[config.mk]
export PLATFORM = ihp-sg13g2
export DESIGN_NAME = watchdog_kicker_flat
export DESIGN_NICKNAME = d
export VERILOG_FILES = /design/src/rtl/watchdog_kicker_if.sv /design/src/rtl/watchdog_kicker.sv /design/src/flat_wrapper.sv
export SDC_FILE = /design/constraint.sdc
export NUM_CORES = 1
export LEC_CHECK = 0
export CORE_AREA = 22 22 85 88
export DETAILED_ROUTE_END_ITERATION = 10
export DIE_AREA = 0 0 107 110
export DONT_BUFFER_PORTS = 1
export PLACE_DENSITY = 0.68
export SLEW_MARGIN = 20
export SYNTH_ARGS = -nofsm -noshare
export SYNTH_HDL_FRONTEND = slang
export SYNTH_SLANG_ARGS = --single-unit
[constraint.sdc]
create_clock -name clk -period 1.4 [get_ports clk]
set_clock_uncertainty 0.2 [all_clocks]
set_input_delay 0.28 -clock clk [delete_from_list [all_inputs] [get_ports clk]]
set_output_delay 0.28 -clock clk [all_outputs]
set_load 0.1 [all_outputs]
[src/rtl/watchdog_kicker_if.sv]
`default_nettype none
// ============================================================================
// Module   : watchdog_kicker_if
// Brief    : Control, heartbeat and watchdog-side signals of the kicker.
// Revision : 1.0 - initial release
// ============================================================================
interface watchdog_kicker_if #(
    parameter int FCNT_W = 4
) ();
    logic              arm;
    logic              alive;
    logic              clr_fault;
    logic              timeout;
    logic              wd_enable;
    logic              wd_restart;
    logic              fault;
    logic [FCNT_W-1:0] fault_count;
    logic [1:0]        state;

    // master is the kicker itself; slave is the supervised logic plus watchdog
    modport master (
        input  arm, alive, clr_fault, timeout,
        output wd_enable, wd_restart, fault, fault_count, state
    );
    modport slave (
        output arm, alive, clr_fault, timeout,
        input  wd_enable, wd_restart, fault, fault_count, state
    );
endinterface
`default_nettype wire

[src/rtl/watchdog_kicker.sv]
`default_nettype none
// ============================================================================
// Module   : watchdog_kicker
// Brief    : Kicks an external watchdog while a supervised task stays alive,
//            withholds kicks when it goes silent, and latches/counts faults.
// Revision : 1.0 - initial release
// ============================================================================
module watchdog_kicker #(
    parameter int KICK_PERIOD  = 8,
    parameter int ALIVE_WINDOW = 12,
    parameter int FCNT_W       = 4
) (
    input  logic              clk,
    input  logic              rst_n,
    watchdog_kicker_if.master bus
);

    typedef enum logic [1:0] {
        ST_IDLE   = 2'd0,
        ST_ARMED  = 2'd1,
        ST_STARVE = 2'd2,
        ST_FAULT  = 2'd3
    } state_t;

    localparam logic [3:0]        C_KICK_LAST  = 4'(KICK_PERIOD - 1);
    localparam logic [7:0]        C_ALIVE_LAST = 8'(ALIVE_WINDOW - 1);
    localparam logic [FCNT_W-1:0] C_FCNT_MAX   = '1;
    localparam logic [FCNT_W-1:0] C_FCNT_ONE   = FCNT_W'(1);

    state_t            state_q, state_d;
    logic [3:0]        kick_cnt_q, kick_cnt_d;
    logic [7:0]        alive_cnt_q, alive_cnt_d;
    logic [FCNT_W-1:0] fault_count_q, fault_count_d;
    logic              wd_enable_q, wd_enable_d;
    logic              wd_restart_q, wd_restart_d;
    logic              fault_q, fault_d;
    logic              starve;

    always_comb begin
        state_d       = state_q;
        kick_cnt_d    = kick_cnt_q;
        alive_cnt_d   = alive_cnt_q;
        fault_count_d = fault_count_q;
        starve        = 1'b0;

        case (state_q)
            ST_IDLE: begin
                if (bus.arm) begin
                    state_d     = ST_ARMED;
                    kick_cnt_d  = 4'd0;
                    alive_cnt_d = 8'd0;
                end
            end
            ST_ARMED: begin
                starve = !bus.alive && (alive_cnt_q == C_ALIVE_LAST);
                if (bus.timeout) begin
                    state_d = ST_FAULT;
                end else if (!bus.arm) begin
                    state_d = ST_IDLE;
                end else if (starve) begin
                    state_d = ST_STARVE;
                end else begin
                    kick_cnt_d  = (kick_cnt_q == C_KICK_LAST) ? 4'd0 : kick_cnt_q + 4'd1;
                    alive_cnt_d = bus.alive ? 8'd0 : alive_cnt_q + 8'd1;
                end
            end
            ST_STARVE: begin
                if (bus.timeout) begin
                    state_d = ST_FAULT;
                end else if (!bus.arm) begin
                    state_d = ST_IDLE;
                end else if (bus.alive) begin
                    state_d     = ST_ARMED;
                    kick_cnt_d  = 4'd0;
                    alive_cnt_d = 8'd0;
                end
            end
            ST_FAULT: begin
                if (bus.clr_fault) begin
                    state_d = ST_IDLE;
                end
            end
            default: state_d = ST_IDLE;
        endcase

        if ((state_d == ST_FAULT) && (state_q != ST_FAULT) && (fault_count_q != C_FCNT_MAX)) begin
            fault_count_d = fault_count_q + C_FCNT_ONE;
        end

        // Outputs are registered, so they are derived from the next state
        wd_enable_d  = (state_d == ST_ARMED) || (state_d == ST_STARVE);
        wd_restart_d = (state_d == ST_ARMED) && (kick_cnt_d == 4'd0);
        fault_d      = (state_d == ST_FAULT);
    end

    always_ff @(posedge clk) begin
        if (!rst_n) begin
            state_q       <= ST_IDLE;
            kick_cnt_q    <= 4'd0;
            alive_cnt_q   <= 8'd0;
            fault_count_q <= '0;
            wd_enable_q   <= 1'b0;
            wd_restart_q  <= 1'b0;
            fault_q       <= 1'b0;
        end else begin
            state_q       <= state_d;
            kick_cnt_q    <= kick_cnt_d;
            alive_cnt_q   <= alive_cnt_d;
            fault_count_q <= fault_count_d;
            wd_enable_q   <= wd_enable_d;
            wd_restart_q  <= wd_restart_d;
            fault_q       <= fault_d;
        end
    end

    assign bus.wd_enable   = wd_enable_q;
    assign bus.wd_restart  = wd_restart_q;
    assign bus.fault       = fault_q;
    assign bus.fault_count = fault_count_q;
    assign bus.state       = state_q;

endmodule
`default_nettype wire

[src/flat_wrapper.sv]
// flat-port wrapper written by rule: the top's interface ports become plain ports
module watchdog_kicker_flat 
#(
    parameter int KICK_PERIOD  = 8,
    parameter int ALIVE_WINDOW = 12,
    parameter int FCNT_W       = 4
)
  (clk, rst_n, bus_arm, bus_alive, bus_clr_fault, bus_timeout, bus_wd_enable, bus_wd_restart, bus_fault, bus_fault_count, bus_state);
  watchdog_kicker_if #(.FCNT_W(FCNT_W)) bus_i ();
  input  logic clk;
  input  logic rst_n;
  input wire logic [$bits(bus_i.arm)-1:0] bus_arm;
  input wire logic [$bits(bus_i.alive)-1:0] bus_alive;
  input wire logic [$bits(bus_i.clr_fault)-1:0] bus_clr_fault;
  input wire logic [$bits(bus_i.timeout)-1:0] bus_timeout;
  output wire logic [$bits(bus_i.wd_enable)-1:0] bus_wd_enable;
  output wire logic [$bits(bus_i.wd_restart)-1:0] bus_wd_restart;
  output wire logic [$bits(bus_i.fault)-1:0] bus_fault;
  output wire logic [$bits(bus_i.fault_count)-1:0] bus_fault_count;
  output wire logic [$bits(bus_i.state)-1:0] bus_state;
  assign bus_i.arm = bus_arm;
  assign bus_i.alive = bus_alive;
  assign bus_i.clr_fault = bus_clr_fault;
  assign bus_i.timeout = bus_timeout;
  assign bus_wd_enable = bus_i.wd_enable;
  assign bus_wd_restart = bus_i.wd_restart;
  assign bus_fault = bus_i.fault;
  assign bus_fault_count = bus_i.fault_count;
  assign bus_state = bus_i.state;
  watchdog_kicker #(.KICK_PERIOD(KICK_PERIOD), .ALIVE_WINDOW(ALIVE_WINDOW), .FCNT_W(FCNT_W)) u_core (.clk(clk), .rst_n(rst_n), .bus(bus_i));
endmodule
; ---- After elaboration in Yosys (flattened, before gate mapping)
; Cells that the tools add are included.
[word_totals]
reg_bits = 21
out_inout_bits = 9
elab_cells = 64
[classes]
n_addsub = 3
eq_ne = 17
mux = 27
reduce_logical = 10
[op_table]
columns = operator, n
row1 = 8-bit 2-to-1 mux, 8
row2 = 4-bit 2-to-1 mux, 8
row3 = 8-bit case mux with 3 select lines, 1
row4 = 2-bit 2-to-1 mux, 8
row5 = "2-bit inequality test, second input constant", 8
row6 = 4-bit case mux with 3 select lines, 1
row7 = "4-bit by 1-bit adder with 4-bit output, second input constant", 2
row8 = "8-bit by 1-bit adder with 8-bit output, second input constant", 1
row9 = "2-bit == test, second input constant", 4
row10 = "8-bit by 4-bit == test with 1-bit output, second input constant", 1
row11 = 2-bit case mux with 4 select lines, 1
row12 = 8-bit AND reduction, 1
row13 = "2-bit by 1-bit == test with 1-bit output, second input constant", 2
row14 = "4-bit by 3-bit == test with 1-bit output, second input constant", 1
row15 = 1-bit logical AND, 4
row16 = 4-bit zero test, 1
row17 = "4-bit inequality test, second input constant", 1
row18 = 3-bit nonzero test, 1
row19 = 2-bit zero test, 1
row20 = 1-bit zero test, 1
row21 = 1-bit logical OR, 1

; ---- Depth between registers and ports, before layout
; Gate-level depths: netlist (run 1).
[depth]
ltp_word = 9
mapped_depth = 6

; ---- Worst setup path after synthesis (run 1)
; OpenSTA, ideal clock, no wires.
[synth_timing]
kind = register to register
startpoint = register u_core.state_q[0] (netlist: u_core.bus.state[0])
endpoint = register u_core.fault_count_q[2] (netlist: u_core.bus.fault_count[2])
arrival_ps = 1149
required_ps = 1078
path_slack_ps = -71
path_stages_with_launch = 6
period_less_slack_ps = 1471
cell_sequence = dfrbpq_1 nand2b_2 a21oi_2 and2_1 and4_1 nor3_1
[synth_between]
elab_chain_len = 7
word_cells_on_any_way = 17
cone_classes = eq/ne (5) / mux (9) / reduce/logical (3)
[synth_lines]
columns = element, line_no
row1 = "start, declared", watchdog_kicker.sv:30  ; state_t state_q, state_d;
row2 = "start signal, assigned", watchdog_kicker.sv:106  ; state_q <= state_d;
row3 = "2-bit 2-to-1 mux, on equally long branches", "watchdog_kicker.sv:72, watchdog_kicker.sv:60"
row4 = "2-bit 2-to-1 mux, on equally long branches", "watchdog_kicker.sv:70, watchdog_kicker.sv:58"
row5 = "2-bit 2-to-1 mux, on equally long branches", "watchdog_kicker.sv:68, watchdog_kicker.sv:56"
row6 = 2-bit case mux with 4 select lines, watchdog_kicker.sv:46  ; case (state_q)
row7 = 2-bit == test, watchdog_kicker.sv:86  ; if ((state_d == ST_FAULT) && (state_q != ST_FAULT) && (fault_count_q != C_FCNT_MAX)) begin
row8 = 1-bit logical AND * (2 in series), watchdog_kicker.sv:86
row9 = "end signal, assigned", watchdog_kicker.sv:109  ; fault_count_q <= fault_count_d;
row10 = "end, declared", watchdog_kicker.sv:33  ; logic [FCNT_W-1:0] fault_count_q, fault_count_d;
; Every way passes the cells marked *; elsewhere a longest branch is shown, timed or not.
; A chain may end at the register's enable or synchronous reset.

; ---- Worst setup path after layout (run 1)
[layout_timing]
startpoint = register u_core.alive_cnt_q[0]
endpoint = register u_core.alive_cnt_q[1]
[layout_between]
elab_chain_len = 6
word_cells_on_any_way = 10
cone_classes = add/sub (1) / eq/ne (2) / mux (5) / reduce/logical (2)
[layout_lines]
columns = element, line_no
row1 = "start, declared", watchdog_kicker.sv:32  ; logic [7:0] alive_cnt_q, alive_cnt_d;
row2 = "start signal, assigned", watchdog_kicker.sv:108  ; alive_cnt_q <= alive_cnt_d;
row3 = 8-bit by 1-bit adder with 8-bit output, watchdog_kicker.sv:64  ; alive_cnt_d = bus.alive ? 8'd0 : alive_cnt_q + 8'd1;
row4 = 8-bit 2-to-1 mux, watchdog_kicker.sv:64
row5 = 8-bit 2-to-1 mux, watchdog_kicker.sv:60  ; end else if (starve) begin
row6 = 8-bit 2-to-1 mux, watchdog_kicker.sv:58  ; end else if (!bus.arm) begin
row7 = 8-bit 2-to-1 mux, watchdog_kicker.sv:56  ; if (bus.timeout) begin
row8 = 8-bit case mux with 3 select lines, watchdog_kicker.sv:46
; Several ways; a longest one is shown, not always the timed one. The select of a mux whose other input is x is not followed.

==> reports/metrics.cfg, run 1 <==
[status]
status=finished clean

[worst_hold_path]
hold_path_class=primary input to register
hp-start=bus_arm

[die]
start_util_pct=48.99
die_w_um=107
io_pins=15
std_cell_rows=17
tap_cells=0
die-area_um2=11770
coreArea_um2=4041
die_h_um=110

[drt]
firstDrtPassIters=4
detail_route.wl_per_cell_um=19.18
post_drt_via_cell_ratio=5.634
drc_errors=0
drt_iter0_markers=57
vias=924
routed_wl_um=3146
ant_nets=0

[sta]
final.period_utilization_pct=94.03
drv_fanout=0
worstMarginPinSlew_ps=416.6
max_slew_margin_pct=83.38
hold_ws_ps=20.54
rsz0062_at_grt=no
finalWorstSetupSlack_ps=83.60
finalCriticalPeriod_ps=1316
setup-tns-final_ps=0
hold_viol=0
setup-violations-final=0
fmaxAchievable_ghz=0.7596
slew_viol_final=0

[place]
port_buffers=0
place.gp.congestion=0.4531
dp_slack_ps=62.96
place_inst=155
hpwlAfterDp_um=2449
dpl-instance-area_um2=2190

[global_route]
grt_pass1_wl_um=5126
antenna_found_initial=0
grt_pass1_vias=917
grt_util_all_layers_pct=4.008
grt_max_degree=9
grt_overflow=0

[cells_and_area]
finalNetCount=169
seq_area_um2=983.4
fin_cells=164
layout-drive-gt1-share_pct=10.98
num_antenna_cells=0
fillCellCount=225
multi_input_area_um2=923.5
syn_to_final_growth_pct=14.85
stdcell_area_um2=2273

[clock_network]
cts_root_buffer=buf_2
htreeDepth=2
cts_tree=built
cts_inserted_buffers=5
clk_pin_slew_ps=60
cts_sinks=20
worstSkewPairLatency_ps=200
clockBufferDepth=2
cts_setup_buffers=0

[yosys]
yosysUniqueCellTypes=28
netlist.top_cell.by_area=dfrbpq_1
synth_top_area_share_pct=49.50
synth.area.top_cells=dfrbpq_1 (49%), nor2_1 (6.2%), nand2_1 (4.8%)
ys.flop_type=dfrbpq_1
synth_area_um2=1980
postSynthAreaPerCell_um2=15.59
synth_common_cells=dfrbpq_1 (20), nor2_1 (17), nand2_1 (13), inv_1 (10), nand3_1 (9)
synth_cells=127
ys_seq_elements=20
seq_area_frac_synth_pct=49.50
synth_most_common_cell=dfrbpq_1
yosysWarnings=1

[flow_run]
drv_cap=0

[worst_setup_path]
worstSetupPathType=register to register
startpoint=u_core.alive_cnt_q[0]$_SDFFE_PN0P_
start_kind=register
crit_path_end_kind=register
path_max_fanout=7
required_ps=1260
r2r-start=u_core.alive_cnt_q[0]$_SDFFE_PN0P_
crit_arrival_ps=1180

[pwr]
ir_worst_vdd_uv=4434
seq_power_share_pct=71.8
swShare_pct=20.45
switchingPower_uw=236.6
comb_power_share_pct=9.6
pwr-share-clk_pct=18.5
cellPowerDensity_nw_per_um2=508.8
p_leak_nw=118.3
p_int_uw=920.1

==> power by group through the flow <==
stage | Combinational [mW] | Sequential [mW] | Clock, mW
2_1_floorplan | 0.0593 | 0.872 | 0
3_3_place_gp | 0.106 | 0.845 | 0
3_5_place_dp | 0.108 | 0.845 | 0
4_1_cts | 0.111 | 0.831 | 0.222
5_1_grt | 0.123 | 0.832 | 0.241
6_report | 0.111 | 0.831 | 0.214
==> registers in the layout, summed over array words and instances, names as in the netlist <==
name,cells
u_core.kick_cnt_q,3
u_core.alive_cnt_q,8
u_core.bus.wd_enable,1
u_core.bus.wd_restart,1
u_core.bus.fault_count,4
u_core.bus.state,2
u_core.bus.fault,1
==> timing repair <==
item | in CTS | in global routing
hold endpoints to repair | 3 | 0
gates resized for setup | 0 | 0
hold buffers | 1 | 0
==> cells in the final DEF, fill, tap and decap left out, types with 3 or more instances in the layout <==
| cell type | n |
|---|---|
| tiehi | 20 |
| dfrbpq_1 | 18 |
| nor2_1 | 17 |
| nand2_1 | 13 |
| buf_2 | 11 |
| inv_1 | 10 |
| nand3_1 | 9 |
| a21oi_1 | 8 |
| buf_1 | 7 |
| o21ai_1 | 6 |
| xnor2_1 | 6 |
| nor3_1 | 5 |
| nor4_1 | 5 |
| nand2b_1 | 3 |
| and4_1 | 3 |
| a22oi_1 | 3 |
==> per-stage QoR <==
stage               power [mW]  util [%]
floorplan               0.9314         -
global placement        0.9509     54.20
detailed placement      0.9528     54.20
CTS                      1.164     56.26
global route             1.196     56.26
finish                   1.157     56.26
==> logic make-up (layout without fill, tap and decap cells) <==
family                    after synthesis  after routing  synth area share, %
xor gates and xnor gates                6              6                4.400
and+or+nand+nor                        67             67                30.52
buffers and inverters                  11             29                3.483
other                                   1             20               0.3667
AOI/OAI and AO/OA                      21             21                10.81
DFF                                    20             20                49.50
muxes                                   1              1               0.9166
==> worst paths after layout <==
path                                                  to  slack (ps)  cells past startpoint
setup / recovery      u_core.alive_cnt_q[1]$_SDFFE_PN0P_          80                      6
hold / removal           u_core.bus.wd_enable$_SDFF_PN0_          20                      2
setup reg to reg      u_core.alive_cnt_q[1]$_SDFFE_PN0P_          80                      6
hold reg to reg   u_core.bus.fault_count[3]$_SDFFE_PN0P_         140                      2
==> worst max-delay path, stage by stage (launching register included) <==
cell and delay (ps):
dfrbpq_1 230, and2_2 150, and4_1 180, a221oi_1 90, buf_1 150, a21o_1 140, a21oi_1 60
==> cell type report <==
cell class,count,area share (%)
Timing Repair Buffer,11,4.389
Tie cell,20,6.385
Multi-Input combinational cell,95,40.62
Clock buffer,8,2.953
Inverter,10,2.394
Sequential cell,20,43.26
==> routing by layer <==
metal | GRT usage (%) | vias to the layer above | routed length (µm)
Metal5 | 0 | - | 0
Metal4 | 0 | 0 | 77
Metal3 | 5.701 | 19 | 1223
Metal2 | 10.91 | 399 | 1845
Metal1 | - | 506 | -
(Power assumes the default switching activity.)
==> run 2: changes to the inputs <==
==> constraint.sdc (replaced) <==
create_clock -name clk -period 1.4 [get_ports clk]
set_clock_uncertainty 0.2 [all_clocks]
set_input_delay 0.14 -clock clk [delete_from_list [all_inputs] [get_ports clk]]
set_output_delay 0.14 -clock clk [all_outputs]
set_load 0.1 [all_outputs]
==> run 2 against run 1 <==
- worst setup slack gained 12 ps
- power grew 0.81%
- combinational power grew 7%
- highest routed layer unchanged
- global-route usage shrank 0.27 points
- via count shrank 1.4%
- sequential share of layout area shrank 0.75 points
- clock power is essentially flat
==> reports/metrics.cfg, run 2 (synthesis gave the netlist of run 1 again) <==
[worst_setup_path]
start_kind=register
crit_path_end_kind=register
required_ps=1280
crit_arrival_ps=1180
worstSetupPathType=register to register
reg2reg_slack_ps=100
path_max_fanout=7

[die]
io_pins=15
die_w_um=107
std_cell_rows=17
die-area_um2=11770
die_h_um=110
tap_cells=0
start_util_pct=48.99
coreArea_um2=4041

[worst_hold_path]
hold_path_class=primary input to register

[global_route]
grt_pass1_wl_um=4838
antenna_found_initial=0
grt_pass1_vias=895
grt_max_degree=9
grt_util_all_layers_pct=3.738
grt_overflow=0

[pwr]
cellPowerDensity_nw_per_um2=504.1
switchingPower_uw=242.0
comb_power_share_pct=10.2
p_leak_nw=116.9
seq_power_share_pct=71.2
pwr-share-clk_pct=18.6
p_int_uw=924.0
ir_worst_vdd_uv=4682
total_power_mw=1.166
swShare_pct=20.75

[clock_network]
cts_tree=built
clk_pin_slew_ps=70
cts_sinks=20
worstSkewPairLatency_ps=190
cts_root_buffer=buf_2
clockBufferDepth=2
cts_inserted_buffers=5
htreeDepth=2

[cells_and_area]
multi_input_area_um2=923.5
seq_area_um2=983.4
mostFrequentLayoutCells=tiehi (20), dfrbpq_1 (18), nor2_1 (17)
num_antenna_cells=0
stdcell_area_um2=2313
fillCellCount=218
finalNetCount=172
largest-register=u_core.alive_cnt_q
layout-drive-gt1-share_pct=8.383
syn_to_final_growth_pct=16.87
final_common_cell=tiehi
largest_register_ffs=8
fin_cells=167

[drt]
drc_errors=0
drt_iter0_markers=48
firstDrtPassIters=4
metal2_length_um=1619
detail_route.wl_per_cell_um=17.65
vias=911
ant_nets=0
post_drt_via_cell_ratio=5.455
wl_metal4_um=59
routed_wl_um=2948
wl_metal3_um=1269

[sta]
setup-tns-final_ps=0
worstMarginPinSlew_ps=419.1
slew_viol_final=0
rsz0062_at_grt=no
drv_fanout=0
finalCriticalPeriod_ps=1304
setup-violations-final=0
hold_viol=0
max_slew_margin_pct=83.29
hold_ws_ps=11.35
fmaxAchievable_ghz=0.7668
final.period_utilization_pct=93.16

[place]
dpl-instance-area_um2=2174
place_inst=154
hpwlAfterDp_um=2254
port_buffers=0
place.gp.congestion=0.4531

[flow_run]
drv_cap=0

[status]
status=finished clean

==> run 2: cell types whose count changed in the layout (fill, tap and decap cells not counted), sizes merged <==
cell	change
dlygate4sd2	+1
dlygate4sd3	+2
==> run 2: timing repair <==
action / in CTS / in global routing
setup buffers: 0 / 1
endpoints found under the hold margin: 20 / 0
hold buffers: 4 / 0
gates resized for setup: 0 / 2
endpoints found under the setup margin: 0 / 3
==> run 2: layer usage <==
layer | global-route usage [%] | up-vias | share of wire (%)
Metal5 | 0 | - | 0
Metal4 | 0 | 0 | 2.0
Metal3 | 6.083 | 10 | 43
Metal2 | 9.191 | 390 | 55
Metal1 | - | 511 | -
==> run 2: final cells by class <==
cell class                 count  share of cell area (%)
timing repair buffer          14                   6.039
multi-input combinational     95                   39.92
inverter                      10                   2.353
sequential                    20                   42.51
clock buffer                   8                   2.902
tie                           20                   6.275
==> run 2: critical path, cell delays in order (launching register included) <==
cell      delay, ps
dfrbpq_1        250
nor2b_2         140
and4_1          170
a221oi_1         90
buf_2           120
buf_1            80
xnor2_1          90
nor2_1           50
==> run 2: worst paths after layout <==
| check | startpoint | to | cells past startpoint |
|---|---|---|---|
| worst max-delay path | u_core.alive_cnt_q[3]$_SDFFE_PN0P_ | u_core.alive_cnt_q[0]$_SDFFE_PN0P_ | 7 |
| worst min-delay path | bus_alive | u_core.bus.wd_restart$_SDFF_PN0_ | 4 |
| worst max register to register | u_core.alive_cnt_q[3]$_SDFFE_PN0P_ | u_core.alive_cnt_q[0]$_SDFFE_PN0P_ | 7 |
| worst min register to register | u_core.bus.fault_count[3]$_SDFFE_PN0P_ | u_core.bus.fault_count[3]$_SDFFE_PN0P_ | 2 |
==> run 2: per-stage QoR <==
stage | utilization [%] | setup WS (ps)
6_report | 57.25 | 95.80
5_1_grt | 57.25 | 10.40
4_1_cts | 57.07 | 1.165
3_5_place_dp | 53.79 | 95.05
3_3_place_gp | 53.79 | 145.6
2_1_floorplan | - | 121.0
==> run 2: power groups by stage <==
stage	Sequential, mW	Clock, mW	Combinational (mW)
finish	0.831	0.216	0.119
global route	0.831	0.243	0.130
CTS	0.831	0.223	0.116
detailed placement	0.845	0	0.106
global placement	0.845	0	0.104
floorplan	0.872	0	0.0593
==> run 3: changes to the inputs <==
--- a/config.mk
+++ b/config.mk
@@ -6,11 +6,12 @@
 export NUM_CORES = 1
 export LEC_CHECK = 0
 export CORE_AREA = 22 22 85 88
+export CTS_BUF_LIST = sg13g2_buf_16
 export DETAILED_ROUTE_END_ITERATION = 10
 export DIE_AREA = 0 0 107 110
 export DONT_BUFFER_PORTS = 1
 export PLACE_DENSITY = 0.68
-export SLEW_MARGIN = 20
+export SLEW_MARGIN = 5
 export SYNTH_ARGS = -nofsm -noshare
 export SYNTH_HDL_FRONTEND = slang
 export SYNTH_SLANG_ARGS = --single-unit
==> run 3 against run 2 <==
- sequential power is 1% higher
- die area stayed put
- worst setup slack better by 6.1 ps
- clock-buffer cell count is 3 lower
- cell area is 7.4% higher
- combinational power hardly changed
- fmax is 0.47% higher
- non-clock buffer count is 1 lower
- flip-flop and latch count stayed put
- final cell count is 0.60% lower
- critical path depth is 2 lower
- via count is 3.2% higher
- largest cell class unchanged
- highest routed layer unchanged
==> reports/metrics.cfg, run 3 (synthesis gave the netlist of run 1 again) <==
[status]
status=finished clean

[pwr]
p_leak_nw=111.8
cellPowerDensity_nw_per_um2=670.9
total_power_mw=1.667
ir_worst_vdd_uv=5242

[drt]
ant_nets=0
vias=940
detail_route.wl_per_cell_um=18.82
routed_wl_um=3124
drc_errors=0
drt_iter0_markers=32
post_drt_via_cell_ratio=5.663
firstDrtPassIters=4

[cells_and_area]
largest_register_ffs=8
fillCellCount=207
final_util_pct=61.47
syn_to_final_growth_pct=25.48
stdcell_area_um2=2484
num_antenna_cells=0
layout-drive-gt1-share_pct=8.434
mostFrequentLayoutCells=tiehi (20), dfrbpq_1 (18), nor2_1 (17)
finalNetCount=171
largest-register=u_core.alive_cnt_q
multi_input_area_um2=923.5
final_common_cell=tiehi
seq_area_um2=983.4

[sta]
worstMarginPinSlew_ps=419.1
final.period_utilization_pct=92.72
drv_fanout=0
fmaxAchievable_ghz=0.7703
setup-violations-final=0
hold_viol=0
finalWorstSetupSlack_ps=101.9
rsz0062_at_grt=no
slew_viol_final=0
finalCriticalPeriod_ps=1298
max_slew_margin_pct=83.29
setup-tns-final_ps=0

[flow_run]
drv_cap=0

[die]
tap_cells=0
die-area_um2=11770
io_pins=15
start_util_pct=48.99
die_w_um=107
std_cell_rows=17
coreArea_um2=4041
die_h_um=110

[worst_setup_path]
start_kind=primary input
r2r_cells=6
startpoint=bus_timeout
crit_arrival_ps=1120
worstSetupPathType=primary input to register
path_max_fanout=5
required_ps=1220
r2r-start=u_core.alive_cnt_q[3]$_SDFFE_PN0P_
crit_path_end_kind=register

[global_route]
antenna_found_initial=0
use_metal2_pct=10.38
metal4_usage_pct=0
grt_overflow=0
grt_pass1_vias=914
use_metal3_pct=5.796
grt_util_all_layers_pct=3.918
globalRoute.busiestLayer=Metal2
grt_max_degree=9
grt_pass1_wl_um=5054

[worst_hold_path]
hold_depth=3
hp-start=rst_n
hold_path_class=primary input to register

[clock_network]
cts_setup_buffers=0
cts_sinks=20
cts_tree=built
worstSkewPairLatency_ps=130
cts_inserted_buffers=5
clk_pin_slew_ps=20
htreeDepth=2
clockBufferDepth=2
cts_root_buffer=buf_16

[place]
dp_slack_ps=95.05
hpwlAfterDp_um=2254
place.gp.congestion=0.4531
dpl-instance-area_um2=2174
port_buffers=0

[run 3: what timing repair did]
action	in CTS	in global routing
hold buffers	4	0
setup endpoints to repair	0	1
endpoints found under the hold margin	10	0
resized for setup	0	1
[run 3: path summary, 6_finish.rpt]
kind / endpoint / slack [ps]
setup / recovery: u_core.kick_cnt_q[2]$_SDFF_PN0_ / 100
hold / removal: u_core.kick_cnt_q[2]$_SDFF_PN0_ / 10
setup reg to reg: u_core.alive_cnt_q[2]$_SDFFE_PN0P_ / 110
hold reg to reg: u_core.bus.wd_restart$_SDFF_PN0_ / 130
[run 3: per-layer routing]
metal	wire length, µm	vias to the layer above
Metal5	0	-
Metal4	52	0
Metal3	1252	16
Metal2	1819	412
Metal1	-	512
[run 3: report_power, final]
group / switching [mW] / total (mW) / internal, mW
Combinational: 0.0842 / 0.118 / 0.0342
Clock: 0.184 / 0.709 / 0.526
Sequential: 0.0359 / 0.839 / 0.803
Total: 0.304 / 1.67 / 1.36
[run 3: final cells by class]
cell class	instances	area share, %
Inverter	10	2.191
Sequential cell	20	39.59
Clock buffer	5	9.131
Clock inverter	3	0.6574
Timing Repair Buffer	13	5.405
Multi-Input combinational cell	95	37.18
Tie cell	20	5.844
[run 3: through the flow]
stage | std cells | hold slack [ps]
3_3_place_gp | 154 | 27.82
4_1_cts | 166 | 5.260
6_report | 166 | 9.996
2_1_floorplan | 146 | 22.02
3_5_place_dp | 154 | 29.27
5_1_grt | 166 | 17.76
[run 3: worst max-delay path, stage by stage]
cell and delay, ps:
dlygate4sd3_1 400, nor2_1 100, and4_1 200, mux2_1 170
or2_1 100
